===== src/rtl/csr_pkg.sv =====
// Shared encodings for the CSR access sequencer: Zicsr funct3 values, FSM states
// and the read-only CSR address test.
package csr_pkg;

    localparam int XLEN = 32;

    typedef enum logic [2:0] {
        F3_CSRRW  = 3'b001,
        F3_CSRRS  = 3'b010,
        F3_CSRRC  = 3'b011,
        F3_CSRRWI = 3'b101,
        F3_CSRRSI = 3'b110,
        F3_CSRRCI = 3'b111
    } csr_funct3_e;

    typedef enum logic [1:0] {
        ST_IDLE  = 2'd0,
        ST_READ  = 2'd1,
        ST_WRITE = 2'd2,
        ST_RESP  = 2'd3
    } csr_state_e;

    // Top two address bits set means the CSR is read-only.
    function automatic logic is_read_only(input logic [11:0] addr);
        return (addr & 12'hC00) == 12'hC00;
    endfunction

endpackage


===== src/rtl/csr_access_unit_if.sv =====
// Request/response handshake between execute/writeback and the CSR access unit.
interface csr_access_unit_if;
    import csr_pkg::*;

    logic            req_valid_i;
    logic            req_ready_o;
    logic [2:0]      req_funct3_i;
    logic [11:0]     req_csr_addr_i;
    logic [XLEN-1:0] req_rs1_data_i;
    logic [4:0]      req_rs1_idx_i;
    logic [4:0]      req_rd_idx_i;

    logic            rsp_valid_o;
    logic            rsp_ready_i;
    logic [XLEN-1:0] rsp_data_o;
    logic [4:0]      rsp_rd_idx_o;
    logic            rsp_illegal_o;

    modport slave (
        input  req_valid_i, req_funct3_i, req_csr_addr_i, req_rs1_data_i,
               req_rs1_idx_i, req_rd_idx_i, rsp_ready_i,
        output req_ready_o, rsp_valid_o, rsp_data_o, rsp_rd_idx_o, rsp_illegal_o
    );

    modport master (
        output req_valid_i, req_funct3_i, req_csr_addr_i, req_rs1_data_i,
               req_rs1_idx_i, req_rd_idx_i, rsp_ready_i,
        input  req_ready_o, rsp_valid_o, rsp_data_o, rsp_rd_idx_o, rsp_illegal_o
    );

endinterface


===== src/rtl/csr_modify_alu.sv =====
// Combinational read-modify value and the Zicsr read/write suppression flags.
module csr_modify_alu
    import csr_pkg::*;
(
    input  logic [2:0]      funct3_i,
    input  logic [XLEN-1:0] old_i,
    input  logic [XLEN-1:0] rs1_data_i,
    input  logic [4:0]      uimm_i,
    input  logic [4:0]      rd_idx_i,
    output logic [XLEN-1:0] new_o,
    output logic            write_sup_o,
    output logic            read_sup_o
);

    logic [XLEN-1:0] op;

    always_comb begin
        op          = funct3_i[2] ? {{(XLEN-5){1'b0}}, uimm_i} : rs1_data_i;
        new_o       = old_i;
        read_sup_o  = 1'b0;
        // Reserved funct3 values never write.
        write_sup_o = 1'b1;
        case (funct3_i)
            F3_CSRRW, F3_CSRRWI: begin
                read_sup_o  = (rd_idx_i == 5'd0);
                write_sup_o = 1'b0;
                new_o       = op;
            end
            F3_CSRRS, F3_CSRRSI: begin
                write_sup_o = (uimm_i == 5'd0);
                new_o       = old_i | op;
            end
            F3_CSRRC, F3_CSRRCI: begin
                write_sup_o = (uimm_i == 5'd0);
                new_o       = old_i & ~op;
            end
            default: ;
        endcase
    end

endmodule


===== src/rtl/csr_access_unit.sv =====
// Sequences one Zicsr instruction through the CSR register file:
// registered read, modify, write, then holds the old value for writeback.
module csr_access_unit
    import csr_pkg::*;
(
    input  logic                    clk_i,
    input  logic                    rst_i,
    csr_access_unit_if.slave        bus,
    input  logic                    flush_i,
    output logic [11:0]             csr_addr_o,
    output logic                    csr_re_o,
    input  logic [XLEN-1:0]         csr_data_i,
    output logic                    csr_we_o,
    output logic [11:0]             csr_waddr_o,
    output logic [31:0]             csr_wdata_o
);

    csr_state_e      state_q, state_d;
    logic [2:0]      funct3_q, funct3_d;
    logic [11:0]     addr_q, addr_d;
    logic [XLEN-1:0] rs1_data_q, rs1_data_d;
    logic [4:0]      rs1_idx_q, rs1_idx_d;
    logic [4:0]      rd_idx_q, rd_idx_d;
    logic            ready_q, ready_d;
    logic            re_q, re_d;
    logic            we_q, we_d;
    logic            rsp_valid_q, rsp_valid_d;
    logic [XLEN-1:0] rsp_data_q, rsp_data_d;
    logic [4:0]      rsp_rd_idx_q, rsp_rd_idx_d;
    logic            rsp_illegal_q, rsp_illegal_d;

    logic            accept;
    logic            in_idle;
    logic [2:0]      alu_funct3;
    logic [11:0]     alu_addr;
    logic [XLEN-1:0] alu_rs1_data;
    logic [4:0]      alu_rs1_idx;
    logic [4:0]      alu_rd_idx;
    logic [XLEN-1:0] new_val;
    logic            write_sup;
    logic            read_sup;
    logic            illegal;

    // In IDLE the ALU looks at the incoming request so the suppressed-read path
    // can decide the write enable at acceptance; afterwards it uses the latch.
    assign in_idle      = (state_q == ST_IDLE);
    assign alu_funct3   = in_idle ? bus.req_funct3_i   : funct3_q;
    assign alu_addr     = in_idle ? bus.req_csr_addr_i : addr_q;
    assign alu_rs1_data = in_idle ? bus.req_rs1_data_i : rs1_data_q;
    assign alu_rs1_idx  = in_idle ? bus.req_rs1_idx_i  : rs1_idx_q;
    assign alu_rd_idx   = in_idle ? bus.req_rd_idx_i   : rd_idx_q;

    csr_modify_alu u_alu (
        .funct3_i    (alu_funct3),
        .old_i       (csr_data_i),
        .rs1_data_i  (alu_rs1_data),
        .uimm_i      (alu_rs1_idx),
        .rd_idx_i    (alu_rd_idx),
        .new_o       (new_val),
        .write_sup_o (write_sup),
        .read_sup_o  (read_sup)
    );

    assign illegal = is_read_only(alu_addr) && !write_sup;
    assign accept  = bus.req_valid_i && ready_q && !flush_i;

    always_comb begin
        state_d       = state_q;
        funct3_d      = funct3_q;
        addr_d        = addr_q;
        rs1_data_d    = rs1_data_q;
        rs1_idx_d     = rs1_idx_q;
        rd_idx_d      = rd_idx_q;
        ready_d       = ready_q;
        re_d          = 1'b0;
        we_d          = 1'b0;
        rsp_valid_d   = rsp_valid_q;
        rsp_data_d    = rsp_data_q;
        rsp_rd_idx_d  = rsp_rd_idx_q;
        rsp_illegal_d = rsp_illegal_q;
        case (state_q)
            ST_IDLE: begin
                if (accept) begin
                    funct3_d   = bus.req_funct3_i;
                    addr_d     = bus.req_csr_addr_i;
                    rs1_data_d = bus.req_rs1_data_i;
                    rs1_idx_d  = bus.req_rs1_idx_i;
                    rd_idx_d   = bus.req_rd_idx_i;
                    ready_d    = 1'b0;
                    if (read_sup) begin
                        state_d = ST_WRITE;
                        we_d    = !write_sup && !illegal;
                    end else begin
                        state_d = ST_READ;
                        re_d    = 1'b1;
                    end
                end
            end
            ST_READ: begin
                if (flush_i) begin
                    state_d = ST_IDLE;
                    ready_d = 1'b1;
                end else begin
                    state_d = ST_WRITE;
                    we_d    = !write_sup && !illegal;
                end
            end
            ST_WRITE: begin
                rsp_data_d    = (read_sup || illegal) ? '0 : csr_data_i;
                rsp_rd_idx_d  = rd_idx_q;
                rsp_illegal_d = illegal;
                rsp_valid_d   = 1'b1;
                state_d       = ST_RESP;
            end
            ST_RESP: begin
                if (bus.rsp_ready_i) begin
                    rsp_valid_d = 1'b0;
                    ready_d     = 1'b1;
                    state_d     = ST_IDLE;
                end
            end
            default: state_d = ST_IDLE;
        endcase
    end

    always_ff @(posedge clk_i) begin
        if (rst_i) begin
            state_q       <= ST_IDLE;
            funct3_q      <= '0;
            addr_q        <= '0;
            rs1_data_q    <= '0;
            rs1_idx_q     <= '0;
            rd_idx_q      <= '0;
            ready_q       <= 1'b1;
            re_q          <= 1'b0;
            we_q          <= 1'b0;
            rsp_valid_q   <= 1'b0;
            rsp_data_q    <= '0;
            rsp_rd_idx_q  <= '0;
            rsp_illegal_q <= 1'b0;
        end else begin
            state_q       <= state_d;
            funct3_q      <= funct3_d;
            addr_q        <= addr_d;
            rs1_data_q    <= rs1_data_d;
            rs1_idx_q     <= rs1_idx_d;
            rd_idx_q      <= rd_idx_d;
            ready_q       <= ready_d;
            re_q          <= re_d;
            we_q          <= we_d;
            rsp_valid_q   <= rsp_valid_d;
            rsp_data_q    <= rsp_data_d;
            rsp_rd_idx_q  <= rsp_rd_idx_d;
            rsp_illegal_q <= rsp_illegal_d;
        end
    end

    assign csr_addr_o  = addr_q;
    assign csr_re_o    = re_q;
    // A reset landing on the WRITE cycle must keep the register file untouched.
    assign csr_we_o    = we_q && !rst_i;
    assign csr_waddr_o = addr_q;
    assign csr_wdata_o = (state_q == ST_WRITE) ? new_val : '0;

    assign bus.req_ready_o   = ready_q;
    assign bus.rsp_valid_o   = rsp_valid_q;
    assign bus.rsp_data_o    = rsp_data_q;
    assign bus.rsp_rd_idx_o  = rsp_rd_idx_q;
    assign bus.rsp_illegal_o = rsp_illegal_q;

endmodule


===== src/flat_wrapper.sv =====
// flat-port wrapper written by rule: the top's interface ports become plain ports
module csr_access_unit_flat import csr_pkg::*;
  (clk_i, rst_i, flush_i, csr_addr_o, csr_re_o, csr_data_i, csr_we_o, csr_waddr_o, csr_wdata_o, bus_req_valid_i, bus_req_funct3_i, bus_req_csr_addr_i, bus_req_rs1_data_i, bus_req_rs1_idx_i, bus_req_rd_idx_i, bus_rsp_ready_i, bus_req_ready_o, bus_rsp_valid_o, bus_rsp_data_o, bus_rsp_rd_idx_o, bus_rsp_illegal_o);
  csr_access_unit_if bus_i ();
  input  logic clk_i;
  input  logic rst_i;
  input  logic flush_i;
  output logic [11:0] csr_addr_o;
  output logic csr_re_o;
  input  logic [XLEN-1:0] csr_data_i;
  output logic csr_we_o;
  output logic [11:0] csr_waddr_o;
  output logic [31:0] csr_wdata_o;
  input wire logic [$bits(bus_i.req_valid_i)-1:0] bus_req_valid_i;
  input wire logic [$bits(bus_i.req_funct3_i)-1:0] bus_req_funct3_i;
  input wire logic [$bits(bus_i.req_csr_addr_i)-1:0] bus_req_csr_addr_i;
  input wire logic [$bits(bus_i.req_rs1_data_i)-1:0] bus_req_rs1_data_i;
  input wire logic [$bits(bus_i.req_rs1_idx_i)-1:0] bus_req_rs1_idx_i;
  input wire logic [$bits(bus_i.req_rd_idx_i)-1:0] bus_req_rd_idx_i;
  input wire logic [$bits(bus_i.rsp_ready_i)-1:0] bus_rsp_ready_i;
  output wire logic [$bits(bus_i.req_ready_o)-1:0] bus_req_ready_o;
  output wire logic [$bits(bus_i.rsp_valid_o)-1:0] bus_rsp_valid_o;
  output wire logic [$bits(bus_i.rsp_data_o)-1:0] bus_rsp_data_o;
  output wire logic [$bits(bus_i.rsp_rd_idx_o)-1:0] bus_rsp_rd_idx_o;
  output wire logic [$bits(bus_i.rsp_illegal_o)-1:0] bus_rsp_illegal_o;
  assign bus_i.req_valid_i = bus_req_valid_i;
  assign bus_i.req_funct3_i = bus_req_funct3_i;
  assign bus_i.req_csr_addr_i = bus_req_csr_addr_i;
  assign bus_i.req_rs1_data_i = bus_req_rs1_data_i;
  assign bus_i.req_rs1_idx_i = bus_req_rs1_idx_i;
  assign bus_i.req_rd_idx_i = bus_req_rd_idx_i;
  assign bus_i.rsp_ready_i = bus_rsp_ready_i;
  assign bus_req_ready_o = bus_i.req_ready_o;
  assign bus_rsp_valid_o = bus_i.rsp_valid_o;
  assign bus_rsp_data_o = bus_i.rsp_data_o;
  assign bus_rsp_rd_idx_o = bus_i.rsp_rd_idx_o;
  assign bus_rsp_illegal_o = bus_i.rsp_illegal_o;
  csr_access_unit u_core (.clk_i(clk_i), .rst_i(rst_i), .bus(bus_i), .flush_i(flush_i), .csr_addr_o(csr_addr_o), .csr_re_o(csr_re_o), .csr_data_i(csr_data_i), .csr_we_o(csr_we_o), .csr_waddr_o(csr_waddr_o), .csr_wdata_o(csr_wdata_o));
endmodule

===== config.mk =====
export PLATFORM = asap7
export DESIGN_NAME = csr_access_unit_flat
export DESIGN_NICKNAME = d
export VERILOG_FILES = /design/src/rtl/csr_pkg.sv /design/src/rtl/csr_access_unit_if.sv /design/src/rtl/csr_modify_alu.sv /design/src/rtl/csr_access_unit.sv /design/src/flat_wrapper.sv
export SDC_FILE = /design/constraint.sdc
export NUM_CORES = 1
export LEC_CHECK = 0
export ABC_AREA = 0
export BUFFER_PORTS_ARGS = -buffer_cell BUFx2_ASAP7_75t_R
export CAP_MARGIN = 5
export CORE_ASPECT_RATIO = 2
export CORE_MARGIN = 1
export CORE_UTILIZATION = 54
export CORNER = TC
export DETAILED_ROUTE_END_ITERATION = 10
export PLACE_DENSITY = 0.83
export SLEW_MARGIN = 25
export SYNTH_ARGS = -nofsm -noshare
export SYNTH_HDL_FRONTEND = slang
export SYNTH_HIERARCHICAL = 1
export SYNTH_MINIMUM_KEEP_SIZE = 0
export SYNTH_SLANG_ARGS = --single-unit

===== constraint.sdc =====
# times in ps, capacitances in fF
create_clock -name clk_i -period 459 [get_ports clk_i]
set_clock_uncertainty 20 [all_clocks]
set_input_delay 0 -clock clk_i [delete_from_list [all_inputs] [get_ports clk_i]]
set_output_delay 0 -clock clk_i [all_outputs]
set_load 5 [all_outputs]

== Word level (Yosys, flattened, before mapping) ==
Index checks and enable logic that the tools add are counted.
Widths: inputs -> output; s select.

* Bits of input ports: 94
* Word-level logic and storage cells: 82
* Bits in registers: 101
* Output and inout port bits: 98

* Muxes and demuxes: 27
* Equal/unequal tests: 13
* Bitwise logic cells: 5
* Reduce and logical (&&, ||, !) cells: 24

{| class="wikitable"
|+ Operator list
! operator !! count
|-
| $mux 32 || 4
|-
| $pmux 32 s3 || 1
|-
| $and 32x32->32 || 1
|-
| $not 32->32 || 1
|-
| $or 32x32->32 || 1
|-
| $mux 12 || 1
|-
| $logic_not 5->1 || 2
|-
| $mux 5 || 2
|-
| $eq 3x3->1 const B || 3
|-
| $mux 1 || 9
|-
| $mux 2 || 4
|-
| $pmux 2 s4 || 1
|-
| $eq 2x2->1 const B || 3
|-
| $eq 3x2->1 const B || 2
|-
| $pmux 1 s2 || 3
|-
| $reduce_and 2->1 || 3
|-
| $reduce_or 2->1 || 3
|-
| $logic_and 1x1->1 || 5
|-
| $logic_not 1->1 || 4
|-
| $ne 2x2->1 const B || 2
|-
| $reduce_and 4->1 || 1
|-
| $reduce_or 4->1 || 1
|-
| $eq 3x1->1 const B || 1
|-
| $mux 3 || 1
|-
| other kinds (9) || 10
|}

== Longest topological paths before layout ==
Gate-level depths: netlist (run 1).

* Depth after elaboration: 12
* Gate-level depth with buffers: 14
* Gate-level depth less buffers: 9

== By module ==
The synthesis (run 1) kept the hierarchy.

{| class="wikitable"
|+ Modules (own cells, without submodules)
! module !! times used !! area an instance (µm²) !! cells each
|-
| csr_access_unit || 1 || 68.045 || 530
|-
| csr_modify_alu || 1 || 18.619 || 200
|}

== Least setup slack after synthesis (run 1) ==
No wires, ideal clock.

* Kind: register to register
* From: reg u_core.state_q[1]
* To: reg u_core.rsp_data_q[10] (netlist: u_core/bus.rsp_data_o[10])
* Setup time: 6.4 ps
* Data required time: 432.6 ps
* Arrival time: 379.7 ps
* Path slack: 53.0 ps
* Period minus slack after synthesis: 406.0 ps
* Stages on the path, launching flop included: 13
* Cell sequence: DFFHQNx1 -> BUFx6f -> NAND2x2 -> BUFx3 -> BUFx2 -> BUFx2 -> OA21x2 -> OR4x1 -> NOR2x1 -> NOR2x1 -> OA211x2 -> BUFx3 -> AO32x1

* Elaborated cells between the ends (all ways): 23
* Classes of those cells: 8 x eq/ne; 7 x mux; 8 x reduce/logical

{| class="wikitable"
|+ RTL lines
! element !! line !! text
|-
| start: declaration || csr_access_unit.sv:18 || <nowiki>csr_state_e state_q, state_d;</nowiki>
|-
| start signal: assignment || csr_access_unit.sv:142 || <nowiki>state_q <= state_d;</nowiki>
|-
| $logic_not 2->1 || csr_access_unit.sv:46 || <nowiki>assign in_idle = (state_q == ST_IDLE);</nowiki>
|-
| $mux 5 || csr_access_unit.sv:51 || <nowiki>assign alu_rd_idx = in_idle ? bus.req_rd_idx_i : rd_idx_q;</nowiki>
|-
| net u_core.alu_rd_idx[1] || csr_access_unit.sv:38 || <nowiki>logic [4:0] alu_rd_idx;</nowiki>
|-
| $logic_not 5->1 || csr_modify_alu.sv:25 || <nowiki>read_sup_o = (rd_idx_i == 5'd0);</nowiki>
|-
| $mux 1 || csr_modify_alu.sv:23 || <nowiki>case (funct3_i)</nowiki>
|-
| net u_core.read_sup || csr_access_unit.sv:41 || <nowiki>logic read_sup;</nowiki>
|-
| $logic_or 1x1->1 || csr_access_unit.sv:109 || <nowiki>rsp_data_d = (read_sup || illegal) ? '0 : csr_data_i;</nowiki>
|-
| $mux 32 || csr_access_unit.sv:109 ||
|-
| end signal: assignment || csr_access_unit.sv:152 || <nowiki>rsp_data_q <= rsp_data_d;</nowiki>
|-
| end: declaration || csr_access_unit.sv:28 || <nowiki>logic [XLEN-1:0] rsp_data_q, rsp_data_d;</nowiki>
|}

The timed path passes the listed nets, and every way through them passes these cells.
A chain may end at the register's enable or synchronous reset.

== Worst setup path in the final report (run 1) ==
* From: reg u_core.state_q[1]
* To: out csr_wdata_o[12]

* Elaborated cells between the ends (all ways): 19
* Classes of those cells: 7 x eq/ne; 5 x mux; 3 x bitwise; 4 x reduce/logical

{| class="wikitable"
|+ RTL lines
! element !! line !! text
|-
| $logic_not 2->1 * || csr_access_unit.sv:46 ||
|-
| $mux 3 * || csr_access_unit.sv:47 || <nowiki>assign alu_funct3 = in_idle ? bus.req_funct3_i : funct3_q;</nowiki>
|-
| net u_core.alu_funct3[0] || csr_access_unit.sv:34 || <nowiki>logic [2:0] alu_funct3;</nowiki>
|-
| $eq 3x2->1 (tied with other cells) || csr_modify_alu.sv:23 ||
|-
| $reduce_or 2->1 || csr_modify_alu.sv:23 ||
|-
| $pmux 32 s3 * || csr_modify_alu.sv:23 ||
|-
| net u_core.new_val[12] || csr_access_unit.sv:39 || <nowiki>logic [XLEN-1:0] new_val;</nowiki>
|-
| $mux 32 * || csr_access_unit.sv:163 || <nowiki>assign csr_wdata_o = (state_q == ST_WRITE) ? new_val : '0;</nowiki>
|-
| end: declaration || flat_wrapper.sv:13 || <nowiki>output logic [31:0] csr_wdata_o;</nowiki>
|}

The timed path passes the listed nets; every way through them passes the cells marked *.

==> results.ini, run 1 <==
[setup_path]
rrSetupSlack_ps = 17
slowest_stage = DFFHQNx1
path_max_fanout = 36
crit_path_end_kind = output pin
reg2regPathDepth = 9
startpoint_type = register
worstPathCellList = NAND2x2 > NAND2x1 > OA21x2 > BUFx4 > NOR2x2 > BUFx6f > AO32x1 > AOI21x1 > AND3x1 > BUFx2
path_delay_family = buffers and inverters
reg2reg_to = u_core/bus.rsp_data_o[5]$_SDFFE_PP0P_
setup.worst_path.class = register to output pin
worstReg2RegStart = u_core/state_q[0]$_SDFFE_PP0P_
crit_buf_inv = 3
crit_path_max_incr_delay_ps = 67
crit_arrival_ps = 431
cp.required_ps = 439

[timing]
min_period_ps = 451
timing.final.ws_setup_ps = 7.91
relSlewSlack_pct = 45.7
maxSlewViolCount = 0
hold_violations = 0
setup_viol = 0
tightest_slew_ps = 174
period_share_pct = 98.3
max_freq_mhz = 2220
setup_tns_ps = 0

[pwr]
power_uw = 822
power_density_mw_per_mm2 = 6210
leakagePower_nw = 120
vdd_drop_max_mv = 2.73

[floorplanning]
core-area_sq_um = 159
dieWidth_um = 11.0
rows = 66
die_h_um = 19.9
initial_core_util_pct = 54.6
io_pins = 192
die-area_sq_um = 218

[clocking]
cts_root_buffer = BUFx4
cts_tree = done
clkTransAtPathRegs_ps = 30
numClockSinks = 101
clockBufferDepth = 2
htree_levels = 3
insertion_delay_ps = 69
cts_buffers = 9

[job]
maxCapViolations = 0

[logic_synthesis]
syn_area_per_cell_sq_um = 0.119
synth_common_cells = 134 x NAND2x1, 101 x DFFHQNx1, 99 x INVx1
yosys_most_used_dff = DFFHQNx1
synthArstFlopShare_pct = 0
seq_area_frac_synth_pct = 34.0
synth_warnings = 34
ys_seq_elements = 101
synth.largest_area_cell = DFFHQNx1
synth_area_sq_um = 86.7
synthTopCellsByArea = DFFHQNx1 34%, NAND2x1 14%, OA211x2 8.6%
synth_nets = 824
synthCells = 730
synth.most_common_cell = NAND2x1
ys_types = 27
yosysTopAreaCellShare_pct = 34.0

[route]
viasPerCell = 6.84
wl_per_cell_um = 2.11
drt_iter0_drc = 278
drc = 0
drt_wl_total_mm = 3.00
drt_pass1_iterations = 6
drtAntennaViolNets = 0
vias = 9706

[layout]
multiInputGateArea_sq_um = 46.1
fillers = 594
layout-drive-gt1-share_pct = 58.6
areaGrowthSynthToFinish_pct = 52.8
nets = 1375
register_area_sq_um = 29.5
diodes = 0

[min_path]
holdPathEnd = u_core/bus.rsp_valid_o$_SDFFE_PP0P_
hp-class = input port to register
hp-start = bus_rsp_ready_i
holdPathStages = 7

[global_route]
grt_use_total_pct = 12.7
grt_overflow = 0
grt_first_pass_wirelength_mm = 3.62
grt_max_degree = 87
grt_pass1_vias = 7735

[run_status]
status = complete, no violations

[place]
hpwl_mm = 1.38
io_buffers = 191
place_ws_ps = 39.6
gp_congestion = 0.567

[sequential cells by signal, summed over array words and instances, names as in the netlist]
register,count
u_core/rs1_data_q,32
u_core/bus.rsp_data_o,32
u_core/csr_re_o,1
u_core/csr_addr_o,12
u_core/rd_idx_q,5
u_core/funct3_q,3
u_core/rs1_idx_q,5
u_core/state_q,2
u_core/we_q,1
u_core/bus.rsp_rd_idx_o,5
u_core/bus.req_ready_o,1
u_core/bus.rsp_valid_o,1
u_core/bus.rsp_illegal_o,1
[metrics by stage]
stage	std cells	instance area [sq um]	hold WS, ps	util [%]
5_1_grt	1418	132	4.03	83.4
2_1_floorplan	730	86.7	-13.0	-
3_5_place_dp	985	98.8	5.56	62.2
6_report	1418	132	4.57	83.4
3_3_place_gp	985	98.8	5.22	62.2
4_1_cts	1209	117	-60.0	73.5
[metal layers]
layer  vias up  global-route usage (%)  wire [um]  part of all wire [%]
M1        3626                       -          -                     -
M2        4973                    26.5        878                    29
M3         973                    26.5       1620                    54
M7           -                       0          0                     0
M4         134                    4.45        382                    13
M5           0                    3.97        120                   4.0
M6           0                       0          0                     0
[cells in the final DEF (no fill, tap or decap), types with 3 or more instances in the layout]
cell,n
AOI21x1,32
AND3x1,33
OR3x1,3
AO32x1,60
NOR2x1,11
INVx1,98
BUFx4,10
AOI211x1,5
NAND2x1,134
AND5x1,3
INVx3,3
DFFHQNx1,101
AO21x1,41
OA211x2,64
OA21x2,46
BUFx3,12
AOI221x1,5
BUFx6f,3
BUFx2,600
[power breakdown]
| group | switching [mW] | leakage, nW | internal, mW |
|---|---|---|---|
| logic | 0.174 | 94.5 | 0.156 |
| registers | 0.0142 | 22.4 | 0.286 |
| clock network | 0.0987 | 3.24 | 0.0928 |
| total | 0.287 | 120 | 0.535 |
[logic make-up (layout without fill, tap and decap cells)]
| kind of cell | after synthesis | in the layout | share of synthesized area [%] |
|---|---|---|---|
| flip-flops | 101 | 101 | 34.0 |
| buffers and inverters | 181 | 736 | 13.0 |
| AO/OA/AOI/OAI | 255 | 255 | 33.1 |
| AND/OR/NAND/NOR | 193 | 194 | 19.9 |
[worst register-to-register path, delay by kind of cell (launching register included)]
family | cells | stage delay (ps)
compound gates | 3 | 176
flops | 1 | 66
buf+inv | 2 | 64
simple gates | 4 | 114
[how the worst max path moves through the flow]
stage / start / endpoint / slack, ps / cells after the start
2_1_floorplan: u_core/state_q[1]$_SDFFE_PP0P_ / u_core/bus.rsp_data_o[10]$_SDFFE_PP0P_ / 53 / 12
3_3_place_gp: u_core/state_q[0]$_SDFFE_PP0P_ / u_core/bus.rsp_data_o[12]$_SDFFE_PP0P_ / 46 / 9
3_5_place_dp: u_core/state_q[0]$_SDFFE_PP0P_ / u_core/bus.rsp_data_o[12]$_SDFFE_PP0P_ / 40 / 9
4_1_cts: u_core/state_q[0]$_SDFFE_PP0P_ / csr_wdata_o[7] / -0.1 / 9
5_1_grt: u_core/state_q[1]$_SDFFE_PP0P_ / csr_wdata_o[14] / -4 / 10
6_report: u_core/state_q[1]$_SDFFE_PP0P_ / csr_wdata_o[12] / 8 / 10
[timing repair]
action                                  CTS  global route
endpoints found under the setup margin   27            32
cloned                                    1             0
pin swaps                                 2             1
endpoints found under the hold margin    96           100
hold buffers                            204           205
setup buffers                             3             2
resized for setup                         4             0
[cell type report]
| cell class | count | share of cell area [%] |
|---|---|---|
| multi-input cells | 449 | 34.8 |
| flip-flops and latches | 101 | 22.2 |
| repair buffers | 618 | 34.7 |
| inverters | 102 | 3.46 |
| clock buffers | 12 | 1.51 |
| clock inverters | 4 | 0.429 |
| well taps | 132 | 2.91 |
Note: power is estimated with default switching activity, not from simulation.
==> run 2: changes to the inputs <==
--- a/config.mk
+++ b/config.mk
@@ -17,6 +17,4 @@
 export SLEW_MARGIN = 25
 export SYNTH_ARGS = -nofsm -noshare
 export SYNTH_HDL_FRONTEND = slang
-export SYNTH_HIERARCHICAL = 1
-export SYNTH_MINIMUM_KEEP_SIZE = 0
 export SYNTH_SLANG_ARGS = --single-unit
==> results.ini, run 2 <==
[run_status]
status = complete, no violations

[global_route]
grt_first_pass_wirelength_mm = 3.79  ; +4.6%
grt_overflow = 0  ; unchanged
grt_max_degree = 61  ; -30%
grt_pass1_vias = 8040  ; +3.9%
grt_use_total_pct = 13.6  ; +0.95 points

[logic_synthesis]
synthTopCellsByArea = DFFHQNx1 35%, OA211x2 17%, NAND2x1 6.2%
seq_area_frac_synth_pct = 34.5  ; +0.53 points
yosysTopAreaCellShare_pct = 34.5  ; +0.53 points
ys_seq_elements = 101  ; unchanged
synth_nets = 786  ; -4.6%
synth_common_cells = 127 x OA211x2, 101 x DFFHQNx1, 65 x INVx1
synth_warnings = 1  ; -97%
synth_area_sq_um = 85.3  ; -1.5%
yosys_most_used_dff = DFFHQNx1
synthCells = 692  ; -5.2%
ys_types = 30  ; +11%
syn_area_per_cell_sq_um = 0.123  ; +3.9%
synth.most_common_cell = OA211x2
synth.largest_area_cell = DFFHQNx1
synthArstFlopShare_pct = 0  ; unchanged

[timing]
max_freq_mhz = 2200  ; -0.96%
hold_violations = 0  ; unchanged
timing.final.ws_setup_ps = 3.51  ; -4.40 ps
relSlewSlack_pct = 32.9  ; -13 points
maxSlewViolCount = 0  ; unchanged
period_share_pct = 99.2  ; +0.96 points
setup_tns_ps = 0  ; unchanged
tightest_slew_ps = 215  ; +41.1 ps
min_period_ps = 455  ; +4.40 ps
setup_viol = 0  ; unchanged

[setup_path]
startpoint_type = register
setup.worst_path.class = register to output pin
path_max_fanout = 35  ; -2.8%
crit_path_end_kind = output pin
cp.required_ps = 439  ; about the same
crit_arrival_ps = 435  ; +4 ps

[layout]
multiInputGateArea_sq_um = 47.3  ; +2.6%
diodes = 0  ; unchanged
most-common-layout-cells = 566 x BUFx2, 128 x OA211x2, 101 x DFFHQNx1
areaGrowthSynthToFinish_pct = 51.9
register_area_sq_um = 29.5  ; unchanged
instances_no_fill = 1353  ; -4.6%
layout-drive-gt1-share_pct = 67.2  ; +8.6 points
final_common_cell = BUFx2
fillers = 577  ; -2.9%
nets = 1312  ; -4.6%

[route]
m2_length_um = 806  ; -8.2%
drt_iter0_drc = 229  ; -18%
m3WireLength_mm = 1.66  ; +2.8%
drt_pass1_iterations = 4  ; -2
wl_m4_um = 323  ; -15%
wl_per_cell_um = 2.21  ; +4.7%
drc = 0  ; unchanged
drt_wl_total_mm = 2.99  ; -0.10%
drtAntennaViolNets = 0  ; unchanged
viasPerCell = 7.13  ; +4.1%
vias = 9643  ; -0.65%

[pwr]
power.share.clock_pct = 26.6  ; +3.3 points
p_int_uw = 501  ; -6.3%
vdd_drop_max_mv = 2.34  ; -14%
power_uw = 712  ; -13%
p_seq_share_pct = 40.6  ; +4.1 points
leakagePower_nw = 125  ; +4.2%
sw_frac_of_total_pct = 29.6  ; -5.3 points
power_density_mw_per_mm2 = 5490  ; -12%
power.switching_uw = 211  ; -27%
combPwrFrac_pct = 32.8  ; -7.4 points

[floorplanning]
dieWidth_um = 10.9  ; -0.62%
io_pins = 192  ; unchanged
die-area_sq_um = 215  ; -1.3%
die_h_um = 19.8  ; -0.68%
rows = 65  ; -1.5%
initial_core_util_pct = 54.9  ; +0.32 points
core-area_sq_um = 155  ; -2.1%

[job]
maxCapViolations = 0  ; unchanged

[place]
place_ws_ps = 46.6  ; +6.98 ps
dp_cells = 947  ; -3.9%
io_buffers = 191  ; unchanged
hpwl_mm = 1.58  ; +14%
gp_congestion = 0.572  ; +0.92%

[clocking]
cts_tree = done
numClockSinks = 101  ; unchanged
clockBufferDepth = 2  ; unchanged
htree_levels = 3  ; unchanged
cts_buffers = 9  ; unchanged
insertion_delay_ps = 69  ; about the same
clkTransAtPathRegs_ps = 30  ; about the same
cts_root_buffer = BUFx4

[min_path]
hp-class = input port to register

run 2: changes by cell type after synthesis, moves of 27 or more:
cell	change
OR2x2	+29
OAI22x1	+27
INVx1	-34
AO32x1	-27
OA211x2	+63
NAND2x1	-74
run 2: cell families (layout without fill, tap and decap cells):
family / count (synthesis) / after routing / share of synthesized area [%]
buffers and inverters: 144 / 673 / 10.6
flip-flops: 101 / 101 / 34.5
AO/OA/AOI/OAI: 264 / 265 / 35.6
AND/OR/NAND/NOR: 183 / 184 / 19.3
run 2: power by group through the flow:
stage / Sequential, mW / Clock (mW) / Combinational, mW
finish: 0.289 / 0.189 / 0.234
global route: 0.289 / 0.196 / 0.240
CTS: 0.288 / 0.186 / 0.193
detailed placement: 0.299 / 0 / 0.165
global placement: 0.299 / 0 / 0.163
floorplan: 0.298 / 0 / 0.138
run 2: worst paths after layout:
path              cells past startpoint  slack [ps]                                   from                                     end
setup / recovery                      8           4         u_core.state_q[0]$_SDFFE_PP0P_                          csr_wdata_o[9]
setup reg to reg                      7          43         u_core.state_q[0]$_SDFFE_PP0P_   u_core.bus.rsp_data_o[3]$_SDFFE_PP0P_
hold reg to reg                       2          45  u_core.bus.rsp_illegal_o$_SDFFE_PP0P_   u_core.bus.rsp_illegal_o$_SDFFE_PP0P_
hold / removal                        6           3                         csr_data_i[19]  u_core.bus.rsp_data_o[19]$_SDFFE_PP0P_
run 2: metrics by stage:
step           area, sq um  utilization, %  hold WS, ps
3_5_place_dp          98.0            63.1         8.62
2_1_floorplan         85.3               -        -9.59
3_3_place_gp          98.0            63.1         8.48
4_1_cts                115            74.1        -57.3
6_report               130            83.4         2.71
5_1_grt                130            83.4        -1.61
run 2: final cells by class:
class | count | area share [%]
clock buffers | 16 | 1.83
multi-input cells | 449 | 36.5
inverters | 65 | 2.20
well taps | 130 | 2.92
flip-flops and latches | 101 | 22.7
repair buffers | 592 | 33.8
run 2: routing by layer:
metal	share of wire (%)	global-route usage, %	vias to the layer above
M7	0	0	-
M1	-	-	3536
M6	0	0	0
M5	6.7	5.23	2
M4	11	3.56	197
M3	55	32.6	898
M2	27	23.8	5010
run 2: what timing repair did:
action	4_1_cts	5_1_grt
hold buffers	196	177
setup buffers	0	15
pin swaps	1	1
resized for setup	11	3
endpoints found under the setup margin	32	32
gates cloned	1	1
hold endpoints to repair	96	96
run 2: worst max-delay path, cell delays in order (launching register included):
cell      delay, ps
DFFHQNx1         69
BUFx6f           41
AND2x6           42
OR3x1            42
NAND2x1          21
BUFx5            39
OA211x2          41
OA21x2           22
BUFx2            28
==> run 3: changes to the inputs <==
--- a/config.mk
+++ b/config.mk
@@ -14,6 +14,7 @@
 export CORNER = TC
 export DETAILED_ROUTE_END_ITERATION = 10
 export PLACE_DENSITY = 0.83
+export REMOVE_ABC_BUFFERS = 1
 export SLEW_MARGIN = 25
 export SYNTH_ARGS = -nofsm -noshare
 export SYNTH_HDL_FRONTEND = slang
==> results.ini, run 3 (synthesized netlist as in run 2, its figures left out) <==
[run_status]
status = complete, no violations

[clocking]
insertion_delay_ps = 69  ; about the same
htree_levels = 3  ; unchanged
cts_root_buffer = BUFx4
cts_buffers = 9  ; unchanged
clkTransAtPathRegs_ps = 31  ; about the same
clockBufferDepth = 2  ; unchanged
cts_tree = done
post-cts-setup-buffer-count = 0  ; unchanged
numClockSinks = 101  ; unchanged

[setup_path]
crit_arrival_ps = 430  ; -5 ps
crit_path_end_kind = output pin
setup.worst_path.class = register to output pin
path_max_fanout = 27  ; -23%
cp.required_ps = 439  ; about the same
startpoint_type = register

[place]
hpwl_mm = 1.59  ; +0.59%
io_buffers = 191  ; unchanged
place_area_sq_um = 98.1  ; about the same
gp_congestion = 0.559  ; -2.3%

[timing]
relSlewSlack_pct = 30.2  ; -2.6 points
period_share_pct = 98.1  ; -1.1 points
setup_viol = 0  ; unchanged
hold_violations = 0  ; unchanged
min_period_ps = 450  ; -5.25 ps
maxSlewViolCount = 0  ; unchanged
max_freq_mhz = 2220  ; +1.2%
tightest_slew_ps = 223  ; +8.39 ps

[layout]
diodes = 0  ; unchanged
areaGrowthSynthToFinish_pct = 49.3
most-common-layout-cells = 566 x BUFx2, 127 x OA211x2, 101 x DFFHQNx1
layout-drive-gt1-share_pct = 66.7  ; -0.55 points
final_common_cell = BUFx2
final_core_util_pct = 82.0  ; -1.4 points
nets = 1296  ; -1.2%
final_area_sq_um = 127  ; -1.7%

[job]
maxCapViolations = 0  ; unchanged

[route]
drtAntennaViolNets = 0  ; unchanged
drt_pass1_iterations = 4  ; unchanged
viasPerCell = 7.17  ; +0.59%
drc = 0  ; unchanged
wl_per_cell_um = 2.20  ; -0.45%
vias = 9578  ; -0.67%
drt_iter0_drc = 263  ; +15%
drt_wl_total_mm = 2.94  ; -1.7%

[min_path]
hp-class = input port to register

[pwr]
power_density_mw_per_mm2 = 5350  ; -2.6%
vdd_drop_max_mv = 2.12  ; -9.4%
power_uw = 681  ; -4.3%
leakagePower_nw = 122  ; -2.6%

[floorplanning]
rows = 65  ; unchanged
die_h_um = 19.8  ; unchanged
die-area_sq_um = 215  ; unchanged
core-area_sq_um = 155  ; unchanged
initial_core_util_pct = 54.9  ; unchanged
dieWidth_um = 10.9  ; unchanged
io_pins = 192  ; unchanged

[global_route]
grt_max_degree = 60  ; -1.6%
grt_pass1_vias = 8242  ; +2.5%
grt_first_pass_wirelength_mm = 3.83  ; +0.98%
grt_overflow = 0  ; unchanged
grt_use_total_pct = 13.6  ; +0.024 points

## run 3: cell count changes in the layout (fill, tap and decap cells not counted), sizes merged
cell / before / now
BUF: 608 / 591
INV: 65 / 67
OA211: 128 / 127
AND2: 14 / 13
## run 3: critical path: stages (launching register included)
cell and delay, ps:
DFFHQNx1 74, NAND2x2 49, BUFx3 47, OR2x2 32, NAND2x2 32, OA211x2 61
OA21x2 28, BUFx2 28
## run 3: power breakdown
group          total (mW)  switching (mW)  leakage (nW)  internal (mW)
combinational       0.228           0.110          97.1          0.118
clock               0.164          0.0898          2.46         0.0742
sequential          0.289          0.0105          22.4          0.278
total               0.681           0.210           122          0.471
## run 3: layer usage
layer  vias up  wire length [um]  GRT usage (%)
M1        3499                 -              -
M2        4886               757           23.5
M3         946              1600           31.7
M4         243               333           3.84
M5           4               251           6.80
M6           0                 0              0
M7           -                 0              0
## run 3: through the flow
| step | hold WS, ps | cells | setup slack [ps] | TNS, ps |
|---|---|---|---|---|
| 6_report | 1.26 | 1336 | 8.76 | 0 |
| 4_1_cts | -57.7 | 1155 | 11.6 | 0 |
| 3_5_place_dp | 8.50 | 947 | 65.6 | 0 |
| 3_3_place_gp | 8.22 | 947 | 75.3 | 0 |
| 2_1_floorplan | -25.3 | 613 | -194 | -13168 |
| 5_1_grt | -0.623 | 1336 | -1.18 | -1.18 |
## run 3: area by class of cell
cell class,instances,area [sq um]
multi-input cells,447,46.9
repair buffers,578,42.4
flip-flops and latches,101,29.5
fillers,581,28.1
well taps,130,3.79
inverters,65,2.86
clock buffers,13,1.75
clock inverters,2,0.146
## run 3: timing repair
| action | CTS | global route |
|---|---|---|
| hold buffers | 193 | 181 |
| resized for setup | 1 | 1 |
| endpoints found under the hold margin | 101 | 101 |
| setup endpoints to repair | 27 | 1 |
## run 3: final timing paths
check | startpoint | endpoint | slack, ps | depth (start not counted)
max | u_core.state_q[0]$_SDFFE_PP0P_ | csr_wdata_o[26] | 9 | 7
min reg2reg | u_core.bus.rsp_illegal_o$_SDFFE_PP0P_ | u_core.bus.rsp_illegal_o$_SDFFE_PP0P_ | 47 | 2
min | csr_data_i[17] | u_core.bus.rsp_data_o[17]$_SDFFE_PP0P_ | 1 | 6
max reg2reg | u_core.state_q[0]$_SDFFE_PP0P_ | u_core.bus.rsp_data_o[24]$_SDFFE_PP0P_ | 41 | 7
